<file path="src/rtl/alu_cmd_responder.sv">
// rtl/alu_cmd_responder.sv - ALU request/response responder, one op in flight
// Single-cycle ALU ops plus an 8-iteration shift-add multiplier behind a held response channel.
module alu_cmd_responder #(
  parameter int TAG_W      = 4,
  parameter int ENABLE_MUL = 1,
  parameter int CNT_W      = 16
) (
  input  logic             clk,
  input  logic             rst,
  input  logic             req_valid,
  output logic             req_ready,
  input  logic [3:0]       req_op,
  input  logic [7:0]       req_a,
  input  logic [7:0]       req_b,
  input  logic [TAG_W-1:0] req_tag,
  output logic             rsp_valid,
  input  logic             rsp_ready,
  output logic [7:0]       rsp_result,
  output logic [3:0]       rsp_flags,
  output logic             rsp_err,
  output logic [TAG_W-1:0] rsp_tag,
  output logic             busy,
  output logic [CNT_W-1:0] op_count
);

  localparam logic [1:0] S_IDLE = 2'd0;
  localparam logic [1:0] S_EXEC = 2'd1;
  localparam logic [1:0] S_RESP = 2'd2;

  logic [1:0]       r_state;
  logic             r_alive;
  logic [2:0]       r_iter;
  logic [15:0]      r_mcand;
  logic [15:0]      r_prod;
  logic [7:0]       r_mplier;
  logic [7:0]       r_result;
  logic [3:0]       r_flags;
  logic             r_err;
  logic [TAG_W-1:0] r_tag;
  logic [CNT_W-1:0] r_count;

  logic        w_accept;
  logic        w_is_mul;
  logic        w_illegal;
  logic [7:0]  w_rhs;
  logic [8:0]  w_sum;
  logic [8:0]  w_diff;
  logic [7:0]  w_res;
  logic [7:0]  w_nz;
  logic        w_c;
  logic        w_v;
  logic [3:0]  w_flags;
  logic [15:0] w_prod_next;
  logic        w_mul_hi;

  assign w_accept = req_valid & req_ready;

  // INC/DEC reuse the add/subtract paths with an implicit operand of 1.
  always_comb begin
    w_rhs     = (req_op == 4'hA || req_op == 4'hB) ? 8'h01 : req_b;
    w_sum     = {1'b0, req_a} + {1'b0, w_rhs};
    w_diff    = {1'b0, req_a} - {1'b0, w_rhs};
    w_is_mul  = (req_op == 4'hD) && (ENABLE_MUL != 0);
    w_illegal = (req_op >= 4'hE) || ((req_op == 4'hD) && (ENABLE_MUL == 0));
    w_res     = 8'h00;
    w_c       = 1'b0;
    w_v       = 1'b0;
    case (req_op)
      4'h0, 4'hA: begin
        w_res = w_sum[7:0];
        w_c   = w_sum[8];
        w_v   = (req_a[7] == w_rhs[7]) && (w_sum[7] != req_a[7]);
      end
      4'h1, 4'hB: begin
        w_res = w_diff[7:0];
        w_c   = w_diff[8];
        w_v   = (req_a[7] != w_rhs[7]) && (w_diff[7] != req_a[7]);
      end
      4'hC: begin
        w_res = req_a;
        w_c   = w_diff[8];
        w_v   = (req_a[7] != w_rhs[7]) && (w_diff[7] != req_a[7]);
      end
      4'h2: w_res = req_a & req_b;
      4'h3: w_res = req_a | req_b;
      4'h4: w_res = req_a ^ req_b;
      4'h5: w_res = ~req_a;
      4'h6: begin w_res = {req_a[6:0], 1'b0};     w_c = req_a[7]; end
      4'h7: begin w_res = {1'b0, req_a[7:1]};     w_c = req_a[0]; end
      4'h8: begin w_res = {req_a[6:0], req_a[7]}; w_c = req_a[7]; end
      4'h9: begin w_res = {req_a[0], req_a[7:1]}; w_c = req_a[0]; end
      default: ;
    endcase
    // CMP reports the operand but N/Z describe the subtraction.
    w_nz    = (req_op == 4'hC) ? w_diff[7:0] : w_res;
    w_flags = w_illegal ? 4'h0 : {w_v, w_c, w_nz[7], (w_nz == 8'h00)};
  end

  assign w_prod_next = r_prod + (r_mplier[0] ? r_mcand : 16'h0000);
  assign w_mul_hi    = (w_prod_next[15:8] != 8'h00);

  always_ff @(posedge clk or posedge rst) begin
    if (rst) begin
      r_state  <= S_IDLE;
      r_alive  <= 1'b0;
      r_iter   <= 3'd0;
      r_mcand  <= 16'h0000;
      r_prod   <= 16'h0000;
      r_mplier <= 8'h00;
      r_result <= 8'h00;
      r_flags  <= 4'h0;
      r_err    <= 1'b0;
      r_tag    <= '0;
      r_count  <= '0;
    end else begin
      r_alive <= 1'b1;
      case (r_state)
        S_IDLE: begin
          if (w_accept) begin
            r_tag <= req_tag;
            if (w_is_mul) begin
              r_mcand  <= {8'h00, req_a};
              r_mplier <= req_b;
              r_prod   <= 16'h0000;
              r_iter   <= 3'd0;
              r_state  <= S_EXEC;
            end else begin
              r_result <= w_res;
              r_flags  <= w_flags;
              r_err    <= w_illegal;
              r_state  <= S_RESP;
            end
          end
        end
        S_EXEC: begin
          r_prod   <= w_prod_next;
          r_mcand  <= {r_mcand[14:0], 1'b0};
          r_mplier <= {1'b0, r_mplier[7:1]};
          r_iter   <= r_iter + 3'd1;
          // Eighth iteration publishes straight into the response registers.
          if (r_iter == 3'd7) begin
            r_result <= w_prod_next[7:0];
            r_flags  <= {w_mul_hi, w_mul_hi, w_prod_next[7], (w_prod_next[7:0] == 8'h00)};
            r_err    <= 1'b0;
            r_state  <= S_RESP;
          end
        end
        S_RESP: begin
          if (rsp_ready) begin
            r_count <= r_count + CNT_W'(1);
            r_state <= S_IDLE;
          end
        end
        default: r_state <= S_IDLE;
      endcase
    end
  end

  assign req_ready  = r_alive && (r_state == S_IDLE);
  assign rsp_valid  = (r_state == S_RESP);
  assign busy       = (r_state != S_IDLE);
  assign rsp_result = r_result;
  assign rsp_flags  = r_flags;
  assign rsp_err    = r_err;
  assign rsp_tag    = r_tag;
  assign op_count   = r_count;

endmodule

</file>
<file path="config.mk">
export PLATFORM = ihp-sg13g2
export DESIGN_NAME = alu_cmd_responder
export DESIGN_NICKNAME = d
export VERILOG_FILES = /design/src/rtl/alu_cmd_responder.sv
export SDC_FILE = /design/constraint.sdc
export NUM_CORES = 1
export LEC_CHECK = 0
export BUFFER_PORTS_ARGS = -buffer_cell sg13g2_buf_1
export CAP_MARGIN = 15
export CORE_MARGIN = 20
export CORE_UTILIZATION = 60
export CTS_BUF_LIST = sg13g2_buf_2
export DETAILED_ROUTE_END_ITERATION = 10
export GPL_ROUTABILITY_DRIVEN = 0
export PLACE_DENSITY = 0.79
export SLEW_MARGIN = 20
export SYNTH_ARGS = -nofsm -noshare
export SYNTH_HDL_FRONTEND = slang
export SYNTH_SLANG_ARGS = --single-unit
</file>
<file path="constraint.sdc">
create_clock -name clk -period 2.42 [get_ports clk]
set_input_delay 0.121 -clock clk [delete_from_list [all_inputs] [get_ports clk]]
set_output_delay 0.121 -clock clk [all_outputs]
set_load 0.01 [all_outputs]
</file>
Word-level counts from Yosys, hierarchy flattened:

Index checks and enable logic that the tools add are counted.

* register bits: 79
* output and inout bits: 36

* add/sub/neg operators: 5
* magnitude comparators: 1
* eq/ne operators: 25
* multiplexer cells: 36
* bitwise operators: 5
* reductions and logical operators: 21

Operators by type and width (count)
* 8-bit one-hot mux with 11 select lines: 1
* 16-bit 2-to-1 mux: 5
* 16-bit one-hot mux with 2 select lines: 2
* 8-bit 2-to-1 mux: 7
* 8-bit one-hot mux with 2 select lines: 2
* 4-bit equality test (second input constant): 6
* 16-bit by 1-bit adder with 16-bit output (second input constant): 1
* 16-bit adder: 1
* 4-bit by 3-bit equality test with 1-bit output (second input constant): 4
* 8-bit zero test: 2
* 4-bit 2-to-1 mux: 4
* 8-bit by 8-bit adder with 9-bit output: 1
* 8-bit by 8-bit subtractor with 9-bit output: 1
* 8-bit AND: 1
* 4-bit by 2-bit equality test with 1-bit output (second input constant): 2
* 2-bit 2-to-1 mux: 4
* 2-bit != test (second input constant): 4
* 8-bit inverter: 1
* 8-bit bitwise OR: 1
* 4-bit one-hot mux with 2 select lines: 1
* 8-bit nonzero test: 1
* 2-bit OR reduction: 4
* 8-bit bitwise XOR: 1
* 3-bit 2-to-1 mux: 2
* other kinds (24): 34

Logic depth before layout (Yosys ltp):

Gate-level depths: netlist of the first run.

* depth in word-level cells: 11
* depth in mapped cells: 15

Worst setup path before layout of the first run:

No wires, ideal clock.

* kind: input -> register
* from: in req_op[3]
* to: reg r_flags[0], in the netlist rsp_flags[0]
* library setup time: 0.119 ns
* data arrival time: 1.641 ns
* path slack: 0.661 ns
* cell stages on the path: 15
* cell sequence: buf_8 -> nand3b_1 -> buf_4 -> a21o_1 -> buf_8 -> a221oi_1 -> buf_4 -> or3_1 -> buf_4 -> a221oi_1 -> or3_1 -> xnor2_1 -> o21ai_1 -> o21ai_1 -> a21o_1

* longest elaborated chain between the ends: 11
* elaborated cells between the ends (all ways): 30

Ends and longest elaborated chain
* start, declared: line 12 `input logic [3:0] req_op,`
* 4-bit equality test: line 60, 68
* 1-bit logical OR: line 60 `w_rhs = (req_op == 4'hA || req_op == 4'hB) ? 8'h01 : req_b;`
* 8-bit 2-to-1 mux: line 60
* 8-bit by 8-bit subtractor with 9-bit output / 8-bit by 8-bit adder with 9-bit output (equally long branches): line 62, 61
* 8-bit one-hot mux with 11 select lines: line 68 `case (req_op)`
* 8-bit 2-to-1 mux: line 95 `w_nz = (req_op == 4'hC) ? w_diff[7:0] : w_res;`
* 8-bit zero test: line 96 `w_flags = w_illegal ? 4'h0 : {w_v, w_c, w_nz[7], (w_nz == 8'h00)};`
* 4-bit 2-to-1 mux: line 96
* 4-bit 2-to-1 mux: line 121 `if (w_is_mul) begin`
* 4-bit 2-to-1 mux: line 119 `if (w_accept) begin`
* 4-bit one-hot mux with 2 select lines: line 117 `case (r_state)`
* end signal, assigned: line 129 `r_flags <= w_flags;`
* end signal, assigned: line 143 `r_flags <= {w_mul_hi, w_mul_hi, w_prod_next[7], (w_prod_next[7:0] == 8'h00)};`
* end, declared: line 37 `logic [3:0] r_flags;`

Several ways; a longest one is shown, not always the timed one. The select of a mux whose other input is x is not followed.
A chain may end at the register's enable or synchronous reset.

Worst setup path in the final report of the first run:

* from: reg r_prod[8]
* to: reg r_flags[2], in the netlist rsp_flags[2]

* longest elaborated chain between the ends: 4

Ends and longest elaborated chain
* start, declared: line 34 `logic [15:0] r_prod;`
* start signal, assigned: line 136 `r_prod <= w_prod_next;`
* 16-bit adder: line 99 `assign w_prod_next = r_prod + (r_mplier[0] ? r_mcand : 16'h0000);`
* 8-bit nonzero test: line 100 `assign w_mul_hi = (w_prod_next[15:8] != 8'h00);`
* 4-bit 2-to-1 mux: line 141 `if (r_iter == 3'd7) begin`
* 4-bit one-hot mux with 2 select lines: line 117

No other way between the ends. The select of a mux whose other input is x is not followed.

==> metrics.md, run 1 <==
| Metric | Value |
|---|---|
| Final core utilization | `0.6529` |
| CTS Buffer Depth | `2` |
| Initial antenna violation count | `0` |
| RSZ-0062 raised after global routing | `false` |
| Grt ovf | `0` |
| Hpwl dp | `22.57 mm` |
| Startpoint types | `register` |
| Clock Skew | `0.01801 ns` |
| Mean post-synth cell area | `12.77 um2` |
| Post-CTS resize count | `0` |
| Routed Antenna Nets | `0` |
| Mapped Nets | `1024` |
| Area leader, netlist | `dfrbpq_1` |
| Synth warn | `1` |
| Tap cells | `0` |
| Number of global-route vias before repair | `7127` |
| Register bit total from synthesis | `79` |
| Multi-input gate area | `0.007602 mm2` |
| FF-to-FF path depth | `10` |
| R2R Setup Slk | `0.21 ns` |
| Hold Violations, Final | `0` |
| Minimum clock period | `2.209 ns` |
| Core ar. | `0.02027 mm2` |
| Initial Utilization | `0.6273` |
| DRT iter0 DRCs | `586` |
| CTS tree | `built` |
| Power density over the cells | `399.1 mW/mm2` |
| N_diodes | `0` |
| I/O pin count | `64` |
| Routed via count | `7414` |
| Mean routed wirelength per cell | `26.24 um` |
| Die Span X | `185.6 um` |
| All-Layer GR Usage | `0.1099` |
| Inst Count DP | `1055` |
| Tightest Pin Transition | `0.3599 ns` |
| Crit path DAT | `2.42 ns` |
| WHS | `0.1184 ns` |
| Ys flop type | `dfrbpq_1` |
| Pins over their fanout limit | `1` |
| Hold Crit Class | `primary input to register` |
| Cell Rows | `37` |
| Slew HR | `0.8565` |
| Post-CTS Setup Repair Bufs | `0` |
| Worst hold stages | `3` |
| Status | `complete, but fails checks` |
| Crit Path Category | `register to register` |
| First-pass detailed-route iteration total | `5` |
| Hold_buf cts | `5` |
| H-tree depth | `4` |
| FILL cells | `1119` |
| Number of cells produced by synthesis | `996` |
| CTS Sinks | `79` |
| Max-slew violations | `0` |
| Pleak | `487.0 nW` |
| IO buf count | `63` |
| Final period util | `0.9127` |
| Nets | `1107` |
| Max Cap Viol | `0` |
| First-pass GRT wire length | `44.85 mm` |
| Pin count of the biggest net entering global routing | `17` |
| Die Y | `185.6 um` |
| Seq. cell area | `0.003870 mm2` |
| Fin Setup TNS | `0 ns` |
| Max Clock Freq | `452.7 MHz` |
| WL final | `28.28 mm` |
| Final Setup Violations | `0` |
| Area grow syn2layout | `4.080%` |
| Worst-path clk slew | `0.07 ns` |
| DR vias/cell | `6.878` |
| Post-synthesis sequential area ratio | `0.3043` |
| Crit Path Max Fanout | `8` |
| Synth area leaders | `dfrbpq_1 (30%), o21ai_1 (6.8%), nand2_1 (5.9%)` |
| CTS Buf Count | `17` |
| Die area | `0.03445 mm2` |
| Crit path required time | `2.63 ns` |
| Clk Latency, worst-skew pair | `0.33 ns` |
| Peak supply drop | `7058 uV` |
| Cell Area, Synth | `0.01272 mm2` |
| DRC viols | `0` |
| Clock Tree Root | `buf_2` |
| Non-filler instance count after layout | `1078` |
| Share of cells above drive strength 1 | `0.02690` |
| Failing checks | `fanout limit` |
| Yosys cell types | `36` |
| Top-area cell type share of the netlist area | `0.3043` |
| Critical path endpoint category | `register` |
[worst paths after layout]
check / from / endpoint
max: r_prod[8] / rsp_flags[2]
min: req_valid / rsp_err
max reg2reg: r_prod[8] / rsp_flags[2]
min reg2reg: rsp_result[5] / rsp_result[5]
max in group asynchronous: rst / r_mcand[14]
min in group asynchronous: rst / r_state[1]
[through the flow]
| step | area [um2] | setup slack, ns | power [mW] |
|---|---|---|---|
| floorplan | 12720 | 0.6606 | 4.356 |
| global placement | 13000 | 0.2322 | 4.793 |
| detailed placement | 13000 | 0.1251 | 4.845 |
| CTS | 13240 | 0.2235 | 5.257 |
| global route | 13240 | 0.03046 | 5.613 |
| finish | 13240 | 0.2112 | 5.283 |
[cell type report]
class / count / share of cell area
Inverter: 59 / 0.02440
Clock buffer: 17 / 0.01165
Tie cell: 1 / 0.0005482
Timing Repair Buffer: 169 / 0.09635
Multi-Input combinational cell: 752 / 0.5743
Clock inverter: 1 / 0.0004112
Sequential cell: 79 / 0.2924
[flip-flops by register name, indices dropped and copies added, names as in the netlist]
name,flops
r_state,2
rsp_tag,4
r_prod,16
rsp_flags,4
r_mplier,8
r_mcand,16
rsp_result,8
rsp_err,1
op_count,16
r_alive,1
r_iter,3
[report_power, final]
part	switching [mW]	internal [mW]	total (mW)
clock	0.285	0.138	0.424
combinational	1.30	0.915	2.22
sequential	0.285	2.36	2.64
total	1.87	3.41	5.28
[logic make-up after synthesis]
kind of cell / count (synthesis) / share of synthesized area
AOI/OAI and AO/OA: 255 / 0.2138
xor gates and xnor gates: 61 / 0.06962
buffers and inverters: 164 / 0.09744
DFF: 79 / 0.3043
muxes: 19 / 0.02711
other: 1 / 0.0005707
and+or+nand+nor: 417 / 0.2872
[per-layer routing]
metal | GRT usage | routed length [um] | vias up
Metal4 | 0.001843 | 2024 | 4
Metal5 | 0 | 20 | -
Metal2 | 0.2898 | 14500 | 3387
Metal3 | 0.1629 | 11740 | 345
Metal1 | - | - | 3678
[Yosys cell counts (2+ instances only)]
cell and instances:
a21o_1 28, a21oi_1 53, a21oi_2 3, a221oi_1 42, a22oi_1 33, and2_1 22, and3_1 6, buf_1 74
buf_2 18, buf_4 10, buf_8 3, dfrbpq_1 79, inv_1 58, mux2_1 19, nand2_1 104, nand2b_1 21
nand3_1 76, nand3b_1 8, nand4_1 21, nor2_1 80, nor2b_1 10, nor2b_2 2, nor3_1 26, nor4_1 6
nor4_2 2, o21ai_1 96, or2_1 17, or3_1 6, or4_1 7, xnor2_1 46, xor2_1 15
[critical path, stage by stage, from the launching register on]
cell	delay, ns
dfrbpq_1	0.27
nor2_1	0.10
or3_1	0.18
nor4_1	0.26
nand3_1	0.28
and3_1	0.15
or4_1	0.21
nor3_1	0.11
nand4_1	0.17
a21oi_1	0.26
a22oi_1	0.10
[cell usage in the layout (no fill, tap or decap)]
cell	count
nor4_2	2
nor3_1	26
or2_1	17
nor2_1	80
buf_1	162
and3_1	6
dlygate4sd3_1	5
a221oi_1	42
a21oi_2	3
nand4_1	21
tiehi	1
nand2_1	104
or4_1	7
nor2b_2	2
xnor2_1	46
nand3_1	76
buf_2	19
and3_2	1
xor2_1	15
dfrbpq_1	79
inv_2	1
nor4_1	6
and2_1	22
nand2b_1	21
nand3b_1	8
or3_1	6
a21o_1	28
a22oi_1	33
o21ai_1	96
nor2b_1	10
mux2_1	19
a21oi_1	53
inv_1	59
and4_1	1
nor2_2	1
(Power assumes the default switching activity.)
==> run 2, diff against run 1 <==
--- a/config.mk
+++ b/config.mk
@@ -5,6 +5,7 @@
 export SDC_FILE = /design/constraint.sdc
 export NUM_CORES = 1
 export LEC_CHECK = 0
+export ABC_AREA = 1
 export BUFFER_PORTS_ARGS = -buffer_cell sg13g2_buf_1
 export CAP_MARGIN = 15
 export CORE_MARGIN = 20
@@ -12,7 +13,7 @@
 export CTS_BUF_LIST = sg13g2_buf_2
 export DETAILED_ROUTE_END_ITERATION = 10
 export GPL_ROUTABILITY_DRIVEN = 0
-export PLACE_DENSITY = 0.79
+export PLACE_DENSITY = 0.81
 export SLEW_MARGIN = 20
 export SYNTH_ARGS = -nofsm -noshare
 export SYNTH_HDL_FRONTEND = slang
==> run 2 against run 1 <==
Net effect: the flow still finishes with violations (fanout limit); setup slack improved by 0.00098 ns; synthesized area down 27%; synthesized cell count down 29%; maximum frequency about the same; die area fell by 21%; core utilization increased by 2.1 points; routed wire length fell by 30%; sequential power hardly changed; hold slack got worse by 0.086 ns; power decreased by 8.8%; sequential cell count unchanged; critical path depth increased by 12; largest power group unchanged; highest routed layer unchanged.
==> metrics.md, run 2 <==
| Metric | Value |
|---|---|
| Max Cap Viol | `0` |
| Max Clock Freq | `452.9 MHz` |
| Area grow syn2layout | `8.465%` |
| Minimum clock period | `2.208 ns` |
| Leading cell type in the layout, fill and taps excluded | `inv_1` |
| Grt ovf | `0` |
| Power density over the cells | `475.4 mW/mm2` |
| FILL cells | `772` |
| Mapped Nets | `740` |
| RR Endpoint | `rsp_flags[2]` |
| Pins over their fanout limit | `1` |
| Tightest Pin Transition | `0.4012 ns` |
| Clock Tree Root | `buf_2` |
| Tap cells | `0` |
| Top-area cell type share of the netlist area | `0.4141` |
| Metal2 WL | `10.13 mm` |
| Max-slew violations | `0` |
| Routed via count | `5161` |
| Finished Cell Area | `0.01014 mm2` |
| Critical path endpoint category | `register` |
| Seq. cell area | `0.003870 mm2` |
| Routed Antenna Nets | `0` |
| Register bit total from synthesis | `79` |
| CTS tree | `built` |
| DR vias/cell | `6.356` |
| Placed cell area | `0.009881 mm2` |
| All-Layer GR Usage | `0.1008` |
| CTS Sinks | `79` |
| Final Setup Violations | `0` |
| Hold Path Sink | `r_mplier[2]` |
| Most numerous cell in the Yosys netlist | `inv_1` |
| N_diodes | `0` |
| Multi-input gate area | `0.004681 mm2` |
| Die area | `0.02716 mm2` |
| Synth top cells by count | `inv_1 (108), nand2_1 (96), dfrbpq_1 (79)` |
| First-pass GRT wire length | `31.53 mm` |
| Most frequent cells in the layout | `inv_1 (109), buf_1 (101), nand2_1 (96)` |
| Crit path required time | `2.64 ns` |
| Mean routed wirelength per cell | `24.27 um` |
| Mean post-synth cell area | `13.13 um2` |
| Share of cells above drive strength 1 | `0.05049` |
| Hold Violations, Final | `0` |
| Post-synthesis sequential area ratio | `0.4141` |
| Final period util | `0.9123` |
| Core ar. | `0.01504 mm2` |
| CTS Buf Count | `17` |
| Hpwl dp | `15.89 mm` |
| Status | `complete, but fails checks` |
| H-tree depth | `4` |
| Pleak | `351.1 nW` |
| Area leader, netlist | `dfrbpq_1` |
| Ys flop type | `dfrbpq_1` |
| DRT iter0 DRCs | `364` |
| Total Power | `4.819 mW` |
| Clock Skew | `0.01693 ns` |
| Yosys cell types | `33` |
| Routed wl Metal4 | `994 um` |
| CTS Buffer Depth | `2` |
| Number of global-route vias before repair | `5032` |
| Startpoint types | `register` |
| Worst Setup SP | `r_mplier[0]` |
| Crit Path Category | `register to register` |
| Crit path DAT | `2.42 ns` |
| RR Startpoint | `r_mplier[0]` |
| Metal3 wire length | `8.558 mm` |
| Crit Path Max Fanout | `8` |
| Synth area leaders | `dfrbpq_1 (41%), nand2_1 (7.5%), o21ai_1 (6.6%)` |
| WL final | `19.70 mm` |
| WHS | `0.03272 ns` |
| Synth warn | `1` |
| Initial antenna violation count | `0` |
| Hold path startpoint | `req_b[2]` |
| First-pass detailed-route iteration total | `4` |
| Die Y | `164.8 um` |
| Pin count of the biggest net entering global routing | `17` |
| Die Span X | `164.8 um` |
| Nets | `841` |
| Cell Area, Synth | `0.009346 mm2` |
| Worst hold stages | `3` |
| Cell Rows | `32` |
| I/O pin count | `64` |
| DRC viols | `0` |
| Hold Crit Class | `primary input to register` |
| Peak supply drop | `10640 uV` |
| Initial Utilization | `0.6215` |
| Final core utilization | `0.6741` |
| FF-to-FF path depth | `22` |
| Number of cells produced by synthesis | `712` |
| Failing checks | `fanout limit` |
| Slew HR | `0.8400` |
| R2R Setup Slk | `0.21 ns` |
| Worst-path clk slew | `0.06 ns` |
| Clk Latency, worst-skew pair | `0.33 ns` |
| IO buf count | `63` |
run 2: cell types whose count changed in the layout (fill, tap and decap cells not counted), sizes merged, moves of 21 or more:
cell	previous run	this run
a221oi	42	19
nand3	76	43
xnor2	46	25
o21ai	96	68
buf	181	119
inv	60	110
run 2: repair_timing:
| item | 4_1_cts | 5_1_grt |
|---|---|---|
| setup endpoints to repair | 0 | 2 |
| gates resized for setup | 0 | 0 |
| hold buffers | 5 | 0 |
| setup buffers | 0 | 2 |
| hold endpoints to repair | 5 | 0 |
run 2: cell families (layout without fill, tap and decap cells):
family | after synthesis | in the layout | synth area share
AO/OA/AOI/OAI | 155 | 155 | 0.1677
XOR/XNOR | 32 | 32 | 0.04970
buffers and inverters | 134 | 234 | 0.08426
flip-flops | 79 | 79 | 0.4141
multiplexers | 4 | 4 | 0.007766
other | 1 | 1 | 0.0007766
AND/OR/NAND/NOR | 307 | 307 | 0.2757
run 2: report_power, final:
part           internal (mW)  switching [mW]  total (mW)
sequential              2.44           0.195        2.63
clock                  0.138           0.277       0.415
combinational          0.703            1.07        1.77
total                   3.28            1.54        4.82
run 2: area by class of cell:
type,instances,area share
multi-input cells,498,0.4618
flip-flops and latches,79,0.3818
repair buffers,107,0.08126
inverters,109,0.05871
clock buffers,17,0.01521
tie cells,1,0.0007159
clock inverters,1,0.0005370
run 2: through the flow:
| step | cells | setup WS (ns) | TNS [ns] |
|---|---|---|---|
| finish | 812 | 0.2122 | 0 |
| global route | 812 | -0.03120 | -0.05085 |
| CTS | 810 | 0.2218 | 0 |
| detailed placement | 787 | 0.1069 | 0 |
| global placement | 787 | 0.1925 | 0 |
| floorplan | 712 | 0.5742 | 0 |
run 2: worst max-delay path: stages (launching register included):
cell and delay (ns):
dfrbpq_1 0.26, nand3_1 0.16, o21ai_1 0.19, nand2_2 0.09
nand2_2 0.05, nand2_2 0.05, nand2_2 0.05, nand2_2 0.06
nand3_1 0.07, nand3_1 0.08, nand2_1 0.07, nand2_1 0.06
nand2_1 0.05, nand3_1 0.11, nand2_2 0.05, nand3_1 0.09
nand2_1 0.07, nand2_1 0.07, nor2_1 0.07, nand2b_1 0.09
nand3_1 0.14, nor3_1 0.12, nor2b_1 0.05
run 2: layer usage:
layer   global-route usage  vias to the layer above  part of all wire
Metal1                   -                     2597                 -
Metal2              0.2550                     2368              0.51
Metal3              0.1569                      194              0.43
Metal4            0.002709                        2             0.050
Metal5                   0                        -            0.0012
run 2: worst max-delay path by stage:
stage	to	slack [ns]	cells past startpoint
finish	rsp_flags[2]	0.21	22
detailed placement	rsp_flags[3]	0.11	22
floorplan	rsp_flags[2]	0.57	22
CTS	rsp_flags[2]	0.22	22
global route	rsp_flags[2]	-0.03	22
global placement	rsp_flags[3]	0.19	22
==> run 3, diff against run 2 <==
--- a/config.mk
+++ b/config.mk
@@ -6,7 +6,7 @@
 export NUM_CORES = 1
 export LEC_CHECK = 0
 export ABC_AREA = 1
-export BUFFER_PORTS_ARGS = -buffer_cell sg13g2_buf_1
+export BUFFER_PORTS_ARGS = -buffer_cell sg13g2_buf_2
 export CAP_MARGIN = 15
 export CORE_MARGIN = 20
 export CORE_UTILIZATION = 60
==> run 3 against run 2 <==
Net effect: the flow still finishes with violations (fanout limit); clock skew fell by 0.0042 ns; maximum frequency rose by 3.6%; cell count rose by 0.37%; sequential power barely moved; count of clock-buffer cells in the layout did not move.
==> metrics.md, run 3 (synthesis gave the netlist of run 2 again) <==
| Metric | Value |
|---|---|
| CTS Sinks | `79` |
| Routed Antenna Nets | `0` |
| Power density over the cells | `472.6 mW/mm2` |
| Mean routed wirelength per cell | `24.20 um` |
| I/O pin count | `64` |
| Tightest Pin Transition | `0.3803 ns` |
| Share of cells above drive strength 1 | `0.1288` |
| Pleak | `341.8 nW` |
| Most frequent cells in the layout | `inv_1 (109), nand2_1 (96), buf_2 (82)` |
| DRC viols | `0` |
| Crit Path Max Fanout | `7` |
| RSZ-0062 raised after global routing | `false` |
| Core ar. | `0.01504 mm2` |
| Finished Cell Area | `0.01032 mm2` |
| CTS Buffer Depth | `2` |
| Hold Violations, Final | `0` |
| Pin count of the biggest net entering global routing | `17` |
| Final core utilization | `0.6863` |
| Crit path DAT | `2.35 ns` |
| First-pass GRT wire length | `31.23 mm` |
| Metal3 wire length | `8.575 mm` |
| Clock Tree Root | `buf_2` |
| Crit Path Category | `register to register` |
| All-Layer GR Usage | `0.09934` |
| Dpl ws | `0.1342 ns` |
| Slew HR | `0.8483` |
| Post-CTS Setup Repair Bufs | `0` |
| Area grow syn2layout | `10.43%` |
| Clk Latency, worst-skew pair | `0.33 ns` |
| RR Startpoint | `r_mplier[0]` |
| Startpoint types | `register` |
| Nets | `844` |
| CTS tree | `built` |
| CTS Buf Count | `17` |
| Initial antenna violation count | `0` |
| DRT iter0 DRCs | `292` |
| H-tree depth | `4` |
| Hpwl dp | `15.85 mm` |
| Max Cap Viol | `0` |
| Clock Skew | `0.01271 ns` |
| Failing checks | `fanout limit` |
| Leading cell type in the layout, fill and taps excluded | `inv_1` |
| Max Clock Freq | `469.2 MHz` |
| Hold path startpoint | `req_b[1]` |
| DR vias/cell | `6.344` |
| Minimum clock period | `2.131 ns` |
| Initial Utilization | `0.6215` |
| Die Span X | `164.8 um` |
| Routed via count | `5170` |
| Placed cell area | `0.009996 mm2` |
| Final period util | `0.8807` |
| Worst hold stages | `3` |
| Grt ovf | `0` |
| Cell Rows | `32` |
| Crit path required time | `2.64 ns` |
| Pins over their fanout limit | `1` |
| Final setup margin | `0.2887 ns` |
| FF-to-FF path depth | `22` |
| Die Y | `164.8 um` |
| WL final | `19.72 mm` |
| Routed wl Metal4 | `1.212 mm` |
| RR Endpoint | `rsp_flags[2]` |
| R2R Setup Slk | `0.29 ns` |
| Tap cells | `0` |
| FILL cells | `788` |
| Critical path endpoint category | `register` |
| Fin Setup TNS | `0 ns` |
| N_diodes | `0` |
| First-pass detailed-route iteration total | `4` |
| Status | `complete, but fails checks` |
| Final Setup Violations | `0` |
| Worst-path clk slew | `0.07 ns` |
| Max-slew violations | `0` |
| Number of global-route vias before repair | `5063` |
| Die area | `0.02716 mm2` |
| Peak supply drop | `7257 uV` |
| Hold Path Sink | `r_mplier[1]` |
| Hold Crit Class | `primary input to register` |
| Metal2 WL | `9.936 mm` |
| IO buf count | `63` |
## run 3: through the flow
stage	hold WS, ns	std cells	power, mW
2_1_floorplan	0.2021	712	3.920
3_3_place_gp	0.2696	787	4.363
3_5_place_dp	0.2717	787	4.453
4_1_cts	0.0009802	811	4.865
5_1_grt	0.005447	815	5.176
6_report	0.02912	815	4.878
## run 3: worst max-delay path by stage
stage / startpoint / end / slack, ns / cells past startpoint
6_report: r_mplier[0] / rsp_flags[2] / 0.29 / 22
3_5_place_dp: req_op[3] / rsp_flags[0] / 0.13 / 22
3_3_place_gp: req_op[3] / rsp_flags[0] / 0.19 / 22
4_1_cts: r_mplier[0] / rsp_flags[2] / 0.25 / 22
5_1_grt: r_mplier[0] / rsp_flags[2] / 0.04 / 22
2_1_floorplan: r_mplier[0] / rsp_flags[2] / 0.57 / 22
## run 3: cell type report
type | instances | area (um2) | area share
multi-input cells | 498 | 4681 | 0.4536
flip-flops and latches | 79 | 3870 | 0.3750
repair buffers | 110 | 1007 | 0.09757
inverters | 109 | 595.1 | 0.05767
clock buffers | 17 | 154.2 | 0.01494
tie cells | 1 | 7.258 | 0.0007032
clock inverters | 1 | 5.443 | 0.0005274
## run 3: layer usage
metal | global-route usage | share of wire
Metal3 | 0.1548 | 0.43
Metal2 | 0.2470 | 0.50
Metal5 | 0 | 0
Metal4 | 0.006773 | 0.061
## run 3: where the power goes
group	total, mW	switching [mW]	internal [mW]
clock	0.420	0.282	0.138
combinational	1.83	1.07	0.755
sequential	2.63	0.192	2.44
total	4.88	1.55	3.33
## run 3: worst max-delay path: stages (launching register included)
cell      delay, ns
dfrbpq_1       0.23
buf_2          0.14
buf_1          0.13
a21oi_1        0.08
nor2b_1        0.12
nand2_2        0.08
nand2_2        0.04
nand2_2        0.06
nand3_1        0.06
nand3_1        0.08
nand2_1        0.07
nand2_1        0.05
nand2_1        0.06
nand3_1        0.12
nand2_2        0.05
nand3_1        0.09
nand2_1        0.07
nand2_1        0.07
nor2_1         0.06
nand2b_1       0.09
nand3_1        0.12
nor3_1         0.11
nor2b_1        0.05
## run 3: what timing repair did
action | 4_1_cts | 5_1_grt
hold endpoints to repair | 6 | 4
setup endpoints to repair | 0 | 1
hold buffers | 6 | 4
gates resized for setup | 0 | 1
